<file path="src/rtl/mips_pkg.sv">
// Shared MIPS pipeline definitions: NOP, next-PC select encodings, fetch FSM
// states and opcode constants used by fetch and hazard detection.
package mips_pkg;

    localparam logic [31:0] NOP = 32'h0000_0000;

    localparam logic [1:0] NPC_SEQ    = 2'd0;
    localparam logic [1:0] NPC_REG    = 2'd1;
    localparam logic [1:0] NPC_JUMP   = 2'd2;
    localparam logic [1:0] NPC_BRANCH = 2'd3;

    typedef enum logic [1:0] {
        F_IDLE,
        F_REQ,
        F_DRAIN,
        F_HOLD
    } fetch_state_e;

    localparam logic [5:0] OP_RTYPE = 6'h00;
    localparam logic [5:0] OP_J     = 6'h02;
    localparam logic [5:0] OP_JAL   = 6'h03;
    localparam logic [5:0] OP_BEQ   = 6'h04;
    localparam logic [5:0] OP_BNE   = 6'h05;
    localparam logic [5:0] OP_LW    = 6'h23;
    localparam logic [5:0] OP_SW    = 6'h2B;
    localparam logic [5:0] FN_JR    = 6'h08;
    localparam logic [5:0] FN_JALR  = 6'h09;

    // Pseudo-direct jump: upper nibble of PC+4, 26-bit word index.
    function automatic logic [31:0] jump_target(input logic [3:0]  pc4_hi,
                                                input logic [25:0] instr_idx);
        return {pc4_hi, instr_idx, 2'b00};
    endfunction

endpackage

</file>
<file path="src/rtl/fetch_buf.sv">
// One-entry holding buffer for an instruction acknowledged while decode is
// stalled; used by fetch_unit when FETCH_BUF_EN is defined.
import mips_pkg::*;

module fetch_buf (
    input  logic        clk,
    input  logic        rst_n,
    input  logic        load_i,
    input  logic        clear_i,
    input  logic [31:0] ir_i,
    input  logic [31:0] pc4_i,
    output logic        valid_o,
    output logic [31:0] ir_o,
    output logic [31:0] pc4_o
);

    logic        valid_q;
    logic [31:0] ir_q;
    logic [31:0] pc4_q;

    always_ff @(posedge clk or negedge rst_n) begin
        if (!rst_n) begin
            valid_q <= 1'b0;
            ir_q    <= NOP;
            pc4_q   <= 32'h0;
        end else if (load_i) begin
            valid_q <= 1'b1;
            ir_q    <= ir_i;
            pc4_q   <= pc4_i;
        end else if (clear_i) begin
            valid_q <= 1'b0;
        end
    end

    assign valid_o = valid_q;
    assign ir_o    = ir_q;
    assign pc4_o   = pc4_q;

endmodule

</file>
<file path="src/rtl/fetch_unit.sv">
// MIPS instruction-fetch stage: PC, imem request/ack handshake, IF/ID register.
// Optional stall buffer enabled by defining FETCH_BUF_EN.
import mips_pkg::*;

module fetch_unit #(
    parameter logic [31:0] RESET_PC = 32'h0000_0000
) (
    input  logic        clk,
    input  logic        rst_n,
    input  logic        pc_en,
    input  logic        f2d_ir_en,
    input  logic        flush,
    input  logic [1:0]  next_pc_sel,
    input  logic [31:0] rs_data,
    input  logic [31:0] branch_target,
    output logic        imem_req,
    output logic [31:0] imem_addr,
    input  logic        imem_ack,
    input  logic [31:0] imem_rdata,
    output logic [31:0] f2d_ir,
    output logic [31:0] f2d_pc4,
    output logic        f2d_valid
);

    fetch_state_e state_q, state_d;
    logic [31:0]  pc_q, pc_d;
    logic [31:0]  stale_q, stale_d;
    logic [31:0]  ir_q, ir_d;
    logic [31:0]  pc4_q, pc4_d;
    logic         valid_q, valid_d;

    logic         redirect;
    logic         stalled;
    logic [31:0]  pc_plus4;
    logic [31:0]  target;
    logic         new_valid;
    logic [31:0]  new_ir;
    logic [31:0]  new_pc4;

`ifdef FETCH_BUF_EN
    logic         buf_load;
    logic         buf_clear;
    logic         buf_valid;
    logic [31:0]  buf_ir;
    logic [31:0]  buf_pc4;

    fetch_buf u_fetch_buf (
        .clk     (clk),
        .rst_n   (rst_n),
        .load_i  (buf_load),
        .clear_i (buf_clear),
        .ir_i    (imem_rdata),
        .pc4_i   (pc_plus4),
        .valid_o (buf_valid),
        .ir_o    (buf_ir),
        .pc4_o   (buf_pc4)
    );
`endif

    assign redirect = (next_pc_sel != NPC_SEQ);
    // A fetch is only consumed when both PC and F2D may move and nothing flushes.
    assign stalled  = flush || !f2d_ir_en || !pc_en;
    assign pc_plus4 = pc_q + 32'd4;

    always_comb begin
        target = pc_plus4;
        case (next_pc_sel)
            NPC_REG:    target = rs_data;
            NPC_JUMP:   target = jump_target(pc4_q[31:28], ir_q[25:0]);
            NPC_BRANCH: target = branch_target;
            default:    target = pc_plus4;
        endcase
    end

    always_comb begin
        state_d   = state_q;
        pc_d      = pc_q;
        stale_d   = stale_q;
        new_valid = 1'b0;
        new_ir    = imem_rdata;
        new_pc4   = pc_plus4;
`ifdef FETCH_BUF_EN
        buf_load  = 1'b0;
        buf_clear = 1'b0;
`endif
        case (state_q)
            F_IDLE: begin
                state_d = F_REQ;
            end
            F_REQ: begin
                if (redirect) begin
                    pc_d = target;
                    if (!imem_ack) begin
                        stale_d = pc_q;
                        state_d = F_DRAIN;
                    end
                end else if (imem_ack) begin
                    if (!stalled) begin
                        new_valid = 1'b1;
                        pc_d      = pc_plus4;
                    end else begin
                        state_d = F_HOLD;
`ifdef FETCH_BUF_EN
                        buf_load = 1'b1;
`endif
                    end
                end
            end
            F_DRAIN: begin
                // The stale address stays on the bus; only its ack is thrown away.
                if (redirect) begin
                    pc_d = target;
                end
                if (imem_ack) begin
                    state_d = F_REQ;
                end
            end
            F_HOLD: begin
                if (redirect) begin
                    pc_d    = target;
                    state_d = F_REQ;
`ifdef FETCH_BUF_EN
                    buf_clear = 1'b1;
`endif
                end else if (!stalled) begin
                    state_d = F_REQ;
`ifdef FETCH_BUF_EN
                    if (buf_valid) begin
                        new_valid = 1'b1;
                        new_ir    = buf_ir;
                        new_pc4   = buf_pc4;
                        pc_d      = pc_plus4;
                        buf_clear = 1'b1;
                    end
`endif
                end
            end
            default: begin
                state_d = F_IDLE;
            end
        endcase
    end

    // An enabled F2D with nothing new becomes a bubble so decode never
    // sees the same instruction twice.
    always_comb begin
        ir_d    = ir_q;
        pc4_d   = pc4_q;
        valid_d = valid_q;
        if (flush || (f2d_ir_en && !new_valid)) begin
            ir_d    = NOP;
            valid_d = 1'b0;
        end else if (new_valid) begin
            ir_d    = new_ir;
            pc4_d   = new_pc4;
            valid_d = 1'b1;
        end
    end

    always_ff @(posedge clk or negedge rst_n) begin
        if (!rst_n) begin
            state_q <= F_IDLE;
            pc_q    <= RESET_PC;
            stale_q <= RESET_PC;
            ir_q    <= NOP;
            pc4_q   <= 32'h0;
            valid_q <= 1'b0;
        end else begin
            state_q <= state_d;
            pc_q    <= pc_d;
            stale_q <= stale_d;
            ir_q    <= ir_d;
            pc4_q   <= pc4_d;
            valid_q <= valid_d;
        end
    end

    assign imem_req  = (state_q == F_REQ) || (state_q == F_DRAIN);
    assign imem_addr = (state_q == F_DRAIN) ? stale_q : pc_q;
    assign f2d_ir    = ir_q;
    assign f2d_pc4   = pc4_q;
    assign f2d_valid = valid_q;

endmodule

</file>
<file path="config.mk">
export PLATFORM = ihp-sg13g2
export DESIGN_NAME = fetch_unit
export DESIGN_NICKNAME = d
export VERILOG_FILES = /design/src/rtl/mips_pkg.sv /design/src/rtl/fetch_buf.sv /design/src/rtl/fetch_unit.sv
export SDC_FILE = /design/constraint.sdc
export NUM_CORES = 1
export LEC_CHECK = 0
export BUFFER_PORTS_ARGS = -buffer_cell sg13g2_buf_1
export CAP_MARGIN = 10
export CORE_MARGIN = 20
export CORE_UTILIZATION = 53
export DETAILED_ROUTE_END_ITERATION = 8
export PLACE_DENSITY = 0.79
export RECOVER_POWER = 100
export SETUP_SLACK_MARGIN = 0.05
export SYNTH_ARGS = -nofsm -noshare
export SYNTH_HDL_FRONTEND = slang
export SYNTH_HIERARCHICAL = 1
export SYNTH_SLANG_ARGS = --single-unit
export TNS_END_PERCENT = 1
</file>
<file path="constraint.sdc">
create_clock -name clk -period 1.4 [get_ports clk]
set_input_delay 0.07 -clock clk [delete_from_list [all_inputs] [get_ports clk]]
set_output_delay 0.07 -clock clk [all_outputs]
set_load 0.01 [all_outputs]
</file>
==> reports/qor.yml, run 1 <==
status: "finished with violations"
violations: "max-fanout violations"
timing.rr.start: "pc_q[2]"
grt_pass1_vias: 6980
drt_iter0_markers: 412
muxShareOfSynthArea: 0.134
hold_violations: 0
stdcell_area_um2: 17300
grt_max_degree: 17
whs_ns: 0.0273
synth_common_cells: "dfrbpq_1, mux2_1, o21ai_1"
fin_nets: 1209
crit_arrival_ns: 1.61
cap_violations: 0
place_area_um2: 15000
slowest_stage: "nor4_2"
io_pins: 202
max_freq_ghz: 0.731
slowest_delay_ns: 0.22
netlist.area_leader.share: 0.489
register_area_um2: 6420
ctsRootBufferMaster: "buf_8"
crit_fanout: 8
yosys.area_share.simple: 0.138
path_class: "flop to flop"
skew_ns: 0.00727
clkSinkCount: 131
num_vias: 7019
worstMarginPinSlew_ns: 0.290
period_minus_slack_ns: 1.37
tap_cells: 0
num_rows: 40
hold_class: "input pin to flop"
core_um2: 23700
cts.clk_slew.worst_paths_ns: 0.03
worstSetupEndpoint: "pc_q[12]"
period_share: 0.977
pre_cts_ws_ns: -0.00332
cts_tree: "done"
ir_drop_uv: 7840
gp_congestion: 0.607
synth_area_per_cell_um2: 17.7
design.die.area_um2: 38900
worst_path_most_repeated_cell: "nand4_1"
first_pass_iters: 4
antenna_cells: 0
ant_nets: 0
timing.rr.end: "pc_q[12]"
regToRegSetupSlack_ns: 0.03
worst_setup_path_end_kind: "flop"
avgViaCountPerCell: 6.35
cp.required_ns: 1.64
drc_errors: 0
antenna_found_initial: 0
final_cells: 1106
track_usage: 0.114
final_layout_size_suffix_gt1_frac: 0.0895
dp_hpwl_um: 25300
power.leakage_nw: 544
grt_first_pass_wirelength_um: 50400
ys_seq_elements: 131
finalSetupViolCount: 0
numCtsBuffers: 49
yosys.area.top_type: "dfrbpq_1"
clk_latency_ns: 0.37
synth-xor-area-share: 0.0288
drt_wl_total_um: 34300
multi_input_area_um2: 5650
drv_fanout: 1
ys.flop_type: "dfrbpq_1"
final_max_slew_viol_count: 0
synth_area_um2: 13100
cp-start-kind: "flop"
placed_cells: 995
die_x_um: 197
ff2ff_path_depth: 7
cp-startpoint: "pc_q[2]"
wl_per_cell_um: 31.1
nFillCells: 992
cp_cell_sequence: "buf_2 > nand4_1 > nor4_2 > nand3_1 > buf_1 > or4_1 > nand4_1"
die_y_um: 197
synth_comb_area_leader: "simple AND/OR/NAND/NOR gates"
cts_max_level: 5
ys_top_cells_by_area: "dfrbpq_1, mux2_1, a22oi_1, o21ai_1, nand2_1"
synth_compound_area_frac: 0.127
grt_setup_unrepaired: "true"
cts.path.max_buffers: 3
ys_types: 32
synth_cells: 739
port_buffers: 201
grt-ovfl-total: 0
start_util: 0.553
syn_nets: 843
slew_headroom: 0.884
power_density_nw_per_um2: 776
synth-seq-area-share: 0.489
synth_warnings: 3
yosysMostFrequentCell: "dfrbpq_1"
setup_slack_ns: 0.0317
area_delta_synth_final_pct: 31.9
[flip-flops by register name, indices dropped and copies added, names as in the netlist]
| register | count |
|---|---|
| f2d_valid | 1 |
| f2d_pc4 | 32 |
| f2d_ir | 32 |
| pc_q | 32 |
| state_q | 2 |
| stale_q | 32 |
[per-stage QoR]
step	utilization	total power, mW	TNS (ns)
after floorplan	-	7.83	0
after global placement	0.632	8.52	0
after detailed placement	0.632	8.57	-0.00332
after CTS	0.722	13.4	0
after global routing	0.729	13.9	-0.515
final	0.729	13.4	0
[report_power, final]
part	switching, mW	total, mW	internal, mW
sequential	0.330	6.54	6.21
combinational	1.10	2.12	1.01
clock	1.38	4.77	3.39
total	2.82	13.4	10.6
[cells by family (layout without fill, tap and decap cells)]
kind of cell	after synthesis	count (layout)
AND/OR/NAND/NOR	197	197
AO/OA/AOI/OAI	162	162
buffers and inverters	134	501
flip-flops	131	131
multiplexers	89	89
XOR/XNOR	26	26
[worst max-delay path: cells and delay by family (launching register included)]
family                 cells  cell delay [ns]
and+or+nand+nor            5             0.80
buffers and inverters      2             0.25
DFF                        1             0.18
[layout make-up]
class / instances / area share
Clock buffer: 49 / 0.0870
Multi-Input combinational cell: 474 / 0.326
Timing Repair Buffer: 402 / 0.200
Sequential cell: 131 / 0.371
Clock inverter: 3 / 0.000944
Inverter: 47 / 0.0148
[cells in the final DEF, fill, tap and decap left out, drive strengths merged, types with 3 or more instances in the layout]
cell           n
a21o          18
a21oi         27
a221oi         7
a22oi         52
and2           5
and3           6
buf          417
dfrbpq       131
dlygate4sd3   34
inv           50
mux2          82
mux4           7
nand2         55
nand2b         3
nand3         22
nand3b         3
nand4         25
nor2          38
nor2b          5
nor3           6
nor4          10
o21ai         58
or2            7
or4            8
xnor2         17
xor2           9
[per-layer routing]
metal | wire, um | GRT usage
Metal5 | 53 | 0
Metal4 | 1640 | 0.00285
Metal3 | 16000 | 0.188
Metal2 | 16700 | 0.274
[timing repair]
| item | 4_1_cts | 5_1_grt |
|---|---|---|
| setup endpoints to repair | 41 | 113 |
| gates resized for setup | 10 | 20 |
| hold buffers | 34 | 0 |
| setup buffers | 2 | 23 |
| pin swaps | 2 | 11 |
| endpoints found under the hold margin | 35 | 0 |
[worst min-delay path by stage]
stage | slack [ns] | from | cells after the start | to
floorplan | 0.17 | rst_n | 0 | f2d_ir[0]
global placement | 0.24 | imem_rdata[31] | 3 | f2d_ir[31]
detailed placement | 0.24 | imem_rdata[14] | 3 | f2d_ir[14]
CTS | 0.005 | branch_target[1] | 5 | pc_q[1]
global route | 0.01 | branch_target[1] | 5 | pc_q[1]
finish | 0.03 | branch_target[1] | 5 | pc_q[1]
Power figures use the tool's default switching activity.
==> inputs of run 2 (changes only) <==
--- a/config.mk
+++ b/config.mk
@@ -5,12 +5,12 @@
 export SDC_FILE = /design/constraint.sdc
 export NUM_CORES = 1
 export LEC_CHECK = 0
-export BUFFER_PORTS_ARGS = -buffer_cell sg13g2_buf_1
 export CAP_MARGIN = 10
 export CORE_MARGIN = 20
 export CORE_UTILIZATION = 53
 export DETAILED_ROUTE_END_ITERATION = 8
-export PLACE_DENSITY = 0.79
+export DONT_BUFFER_PORTS = 1
+export PLACE_DENSITY = 0.7
 export RECOVER_POWER = 100
 export SETUP_SLACK_MARGIN = 0.05
 export SYNTH_ARGS = -nofsm -noshare
==> reports/qor.yml, run 2 (synthesis results as in run 1) <==
num_rows: 40  # unchanged
path_class: "flop to flop"
hold_class: "input pin to async pin"
period_minus_slack_ns: 1.35  # -0.0227 ns
fin_setup_tns_ns: 0  # unchanged
cp.required_ns: 1.65  # about the same
violations: "negative hold slack, max-fanout violations"
io_pins: 202  # unchanged
p_int_mw: 10.4  # -1.5%
routed-wl-metal4_um: 1160  # -29%
final_cell_mix: "dfrbpq_1, mux2_1, buf_1"
slowest_delay_ns: 0.21  # about the same
ant_nets: 0  # unchanged
ir_drop_uv: 17600  # +120%
start_util: 0.553  # unchanged
metal2_length_um: 15500  # -6.8%
grt_pass1_vias: 6191  # -11%
grt-ovfl-total: 0  # unchanged
cp_num_buf_inv: 2  # unchanged
max_freq_ghz: 0.743  # +1.7%
setup_slack_ns: 0.0543  # +0.0227 ns
crit_fanout: 8  # unchanged
antenna_cells: 0  # unchanged
period_share: 0.961  # -0.0162
cp_top_family: "simple AND/OR/NAND/NOR gates"
dp_hpwl_um: 23200  # -8.4%
metal3_length_um: 16200  # +1.4%
grt_setup_unrepaired: "true"
pwr-share-seq: 0.504  # +0.017
tap_cells: 0  # unchanged
pre_cts_ws_ns: -0.0392  # -0.0359 ns
antenna_found_initial: 0  # unchanged
cts.clk_slew.worst_paths_ns: 0.03  # about the same
skew_ns: 0.00701  # -0.000258 ns
ctsRootBufferMaster: "buf_8"
gp_congestion: 0.616  # +1.5%
cp_cell_sequence: "nand4_1 > nor4_2 > buf_8 > buf_4 > nand3_1 > a21o_1 > a21o_1"
drt_iter0_markers: 434  # +5.3%
die_x_um: 197  # unchanged
whs_ns: -0.177  # -0.205 ns
drt_wl_total_um: 33000  # -4.1%
cap_violations: 0  # unchanged
final_max_slew_viol_count: 0  # unchanged
crit_arrival_ns: 1.60  # about the same
track_usage: 0.108  # -0.00570
cts_tree: "done"
final_layout_size_suffix_gt1_frac: 0.115  # +0.0254
power_density_nw_per_um2: 827  # +6.6%
worstMarginPinSlew_ns: 1.00  # +0.710 ns
switching_power_mw: 2.71  # -3.7%
p_comb_frac: 0.133  # -0.025
area_delta_synth_final_pct: 21.3
wl_per_cell_um: 37.9  # +22%
hold_violations: 92  # +92
clk_latency_ns: 0.37  # about the same
clkSinkCount: 131  # unchanged
finalSetupViolCount: 0  # unchanged
slowest_stage: "nor4_2"
drc_errors: 0  # unchanged
grt_first_pass_wirelength_um: 47300  # -6.2%
slew_headroom: 0.601  # -0.283
design.die.area_um2: 38900  # unchanged
cts.path.max_buffers: 3  # unchanged
die_y_um: 197  # unchanged
power_mw: 13.2  # -2.0%
cts_max_level: 5  # unchanged
num_vias: 6177  # -12%
fin_nets: 973  # -20%
worst_path_most_repeated_cell: "a21o_1"
status: "finished with violations"
first_pass_iters: 4  # unchanged
core_um2: 23700  # unchanged
port_buffers: 0  # -100%
grt_max_degree: 132  # +115
numCtsBuffers: 49  # unchanged
power.leakage_nw: 624  # +15%
p_sw_frac: 0.206  # -0.00375
avgViaCountPerCell: 7.10  # +12%
drv_fanout: 3  # +2
worst_setup_path_end_kind: "flop"
final_common_cell: "dfrbpq_1"
finalCoreUtilization: 0.671  # -0.0583
p_clk_frac: 0.363  # +0.007
cp-start-kind: "flop"
[run 2: changes by cell type in the layout (fill, tap and decap cells not counted), moves of 2 or more]
| cell | delta |
|---|---|
| nor4_1 | -2 |
| dlygate4sd3_1 | +21 |
| nor3_2 | +2 |
| mux2_1 | -2 |
| mux2_2 | +2 |
| buf_1 | -250 |
| buf_8 | +5 |
| buf_2 | -12 |
| nor4_2 | +2 |
| nor3_1 | -2 |
[run 2: final cells by class]
type | instances | area (um^2)
Fill cell | 1066 | 7820
Sequential cell | 131 | 6420
Multi-Input combinational cell | 474 | 5700
Timing Repair Buffer | 166 | 2020
Clock buffer | 49 | 1500
Inverter | 47 | 256
Clock inverter | 3 | 16.3
[run 2: timing repair]
item,CTS,global route
hold endpoints to repair,189,18
pin swaps,1,26
gates resized for setup,8,31
setup buffers,2,7
endpoints found under the setup margin,44,96
cloned,0,0
hold buffers,48,9
[run 2: worst paths after layout]
path,startpoint,endpoint,slack [ns],depth (start not counted)
worst max-delay path,pc_q[10],pc_q[16],0.05,7
worst min-delay path,rst_n,f2d_ir[25],-0.18,0
worst max register to register,pc_q[10],pc_q[16],0.05,7
worst min register to register,f2d_pc4[19],f2d_pc4[19],0.31,2
max in group asynchronous,rst_n,f2d_pc4[19],0.52,2
min in group clk,next_pc_sel[0],pc_q[5],-0.02,3
[run 2: per-stage QoR]
stage,std cells,cell area [um^2]
CTS,854,15600
detailed placement,752,13200
global route,870,15900
finish,870,15900
floorplan,739,13100
global placement,752,13200
[run 2: power groups by stage]
stage	clock network (mW)	logic, mW	registers, mW
3_5_place_dp	0	1.58	6.66
3_3_place_gp	0	1.53	6.63
2_1_floorplan	0	1.35	6.48
5_1_grt	4.97	1.89	6.70
6_report	4.78	1.74	6.64
4_1_cts	4.81	1.69	6.64
[run 2: layer usage]
metal   global-route usage  share of wire  vias up
Metal3               0.188           0.49      219
Metal4             0.00114          0.035        4
Metal5                   0         0.0013        -
Metal2               0.250           0.47     2967
Metal1                   -              -     2987
==> inputs of run 3 (changes only) <==
--- a/config.mk
+++ b/config.mk
@@ -7,10 +7,10 @@
 export LEC_CHECK = 0
 export CAP_MARGIN = 10
 export CORE_MARGIN = 20
-export CORE_UTILIZATION = 53
+export CORE_UTILIZATION = 40
 export DETAILED_ROUTE_END_ITERATION = 8
 export DONT_BUFFER_PORTS = 1
-export PLACE_DENSITY = 0.7
+export PLACE_DENSITY = 0.55
 export RECOVER_POWER = 100
 export SETUP_SLACK_MARGIN = 0.05
 export SYNTH_ARGS = -nofsm -noshare
==> reports/qor.yml, run 3 (synthesis results as in run 1) <==
whs_ns: -0.146  # +0.0320 ns
grt_pass1_vias: 6307  # +1.9%
grt_setup_unrepaired: "true"
cts.path.max_buffers: 3  # unchanged
p_sw_frac: 0.205  # -0.00103
port_buffers: 0  # unchanged
numCtsBuffers: 49  # unchanged
grt_use_metal3: 0.163  # -0.0255
period_share: 0.967  # +0.00594
p_clk_frac: 0.363  # about the same
hold_class: "input pin to async pin"
die_x_um: 221  # +12%
busiest_layer: "Metal2"
io_pins: 202  # unchanged
skew_ns: 0.0151  # +0.00813 ns
cts.clk_slew.worst_paths_ns: 0.03  # about the same
worst_setup_path_end_kind: "flop"
final_common_cell: "dfrbpq_1"
die_y_um: 221  # +12%
dp_hpwl_um: 24900  # +7.7%
period_minus_slack_ns: 1.35  # +0.00832 ns
core_um2: 32100  # +35%
antenna_cells: 0  # unchanged
final_layout_size_suffix_gt1_frac: 0.0999  # -0.0151
final_max_slew_viol_count: 0  # unchanged
grt-ovfl-total: 0  # unchanged
ir_drop_uv: 12800  # -28%
multi_input_area_um2: 5660  # -0.70%
power.leakage_nw: 1120  # +80%
num_vias: 6063  # -1.8%
design.die.area_um2: 48900  # +26%
pre_cts_ws_ns: -0.0174  # +0.0218 ns
first_pass_iters: 4  # unchanged
clk_latency_ns: 0.37  # about the same
path_class: "flop to flop"
p_comb_frac: 0.135  # +0.002
slew_headroom: 0.669  # +0.0678
placed_cells: 764  # +1.6%
drc_errors: 0  # unchanged
finalSetupViolCount: 0  # unchanged
power_density_nw_per_um2: 818  # -1.1%
avgViaCountPerCell: 6.73  # -5.2%
ant_nets: 0  # unchanged
cts_tree: "done"
final_cells: 901  # +3.6%
max_freq_ghz: 0.739  # -0.61%
use_metal4: 0.00345  # +0.00231
gp_congestion: 0.612  # -0.67%
use_metal2: 0.205  # -0.0455
start_util: 0.409  # -0.144
cp.required_ns: 1.66  # about the same
p_int_mw: 10.5  # +0.37%
crit_fanout: 5  # -3
ctsRootBufferMaster: "buf_8"
final_cell_mix: "dfrbpq_1, buf_1, mux2_1"
antenna_found_initial: 0  # unchanged
drt_wl_total_um: 34300  # +4.2%
cts_max_level: 5  # unchanged
grt_max_degree: 113  # -14%
fin_nets: 1004  # +3.2%
grt_first_pass_wirelength_um: 49300  # +4.3%
drt_iter0_markers: 352  # -19%
register_area_um2: 6420  # about the same
crit_arrival_ns: 1.61  # about the same
num_rows: 47  # +18%
wl_per_cell_um: 38.1  # +0.59%
nFillCells: 1775  # +67%
violations: "negative hold slack, max-fanout violations"
status: "finished with violations"
switching_power_mw: 2.71  # -0.26%
area_delta_synth_final_pct: 23.0
pwr-share-seq: 0.502  # -0.002
cap_violations: 0  # unchanged
track_usage: 0.0916  # -0.0167
cp-start-kind: "flop"
setup_slack_ns: 0.0460  # -0.00832 ns
clkSinkCount: 131  # unchanged
tap_cells: 0  # unchanged
drv_fanout: 2  # -1
worstMarginPinSlew_ns: 0.830  # -0.170 ns
hold_violations: 87  # -5.4%
[run 3: cell types whose count changed in the layout (fill, tap and decap cells not counted), sizes merged]
cell and change:
buf +18, dlygate4sd3 +13
[run 3: stage by stage]
| stage | hold slack (ns) | TNS, ns | utilization | instance area (um^2) | power (mW) |
|---|---|---|---|---|---|
| floorplan | 0.167 | 0 | - | 13100 | 7.83 |
| global placement | 0.182 | 0 | 0.414 | 13300 | 8.22 |
| detailed placement | 0.186 | -0.0466 | 0.414 | 13300 | 8.27 |
| CTS | -0.0767 | 0 | 0.495 | 15900 | 13.2 |
| global route | -0.0105 | -0.00103 | 0.503 | 16100 | 13.7 |
| finish | -0.146 | 0 | 0.503 | 16100 | 13.2 |
[run 3: cell type report]
| class | count | share of cell area |
|---|---|---|
| inverters | 47 | 0.0159 |
| flip-flops and latches | 131 | 0.398 |
| multi-input cells | 474 | 0.351 |
| repair buffers | 197 | 0.141 |
| clock inverters | 3 | 0.00101 |
| clock buffers | 49 | 0.0933 |
[run 3: metal layers]
metal / routed length (um) / up-vias
Metal1: - / 3038
Metal2: 15700 / 2858
Metal3: 17200 / 165
Metal4: 1350 / 2
Metal5: 32 / -
[run 3: what timing repair did]
item / CTS / global route
resized for setup: 5 / 18
pin swaps: 2 / 14
endpoints found under the setup margin: 44 / 99
cloned: 0 / 0
hold buffers: 63 / 5
setup buffers: 3 / 10
endpoints found under the hold margin: 78 / 31
[run 3: worst paths after layout]
| path | startpoint | to | slack, ns | cells after the start |
|---|---|---|---|---|
| max | pc_q[9] | pc_q[16] | 0.05 | 8 |
| min | rst_n | f2d_pc4[8] | -0.15 | 0 |
| max reg2reg | pc_q[9] | pc_q[16] | 0.05 | 8 |
| min reg2reg | stale_q[1] | stale_q[1] | 0.32 | 1 |
| max in group asynchronous | rst_n | stale_q[30] | 0.43 | 1 |
| min in group clk | next_pc_sel[0] | pc_q[8] | -0.02 | 3 |
[run 3: power by group through the flow]
stage,Sequential [mW],Clock [mW],Combinational (mW)
after floorplan,6.48,0,1.35
after global routing,6.70,5.03,1.96
after global placement,6.65,0,1.58
final,6.62,4.79,1.79
after CTS,6.63,4.84,1.76
after detailed placement,6.66,0,1.61
[run 3: critical path, cell delays in order, from the launching register on]
cell and delay (ns):
dfrbpq_1 0.18, nand4_1 0.18, buf_1 0.11, nor4_2 0.09, buf_4 0.15, buf_1 0.12
nand3_1 0.15, a21o_1 0.16, a21o_1 0.11
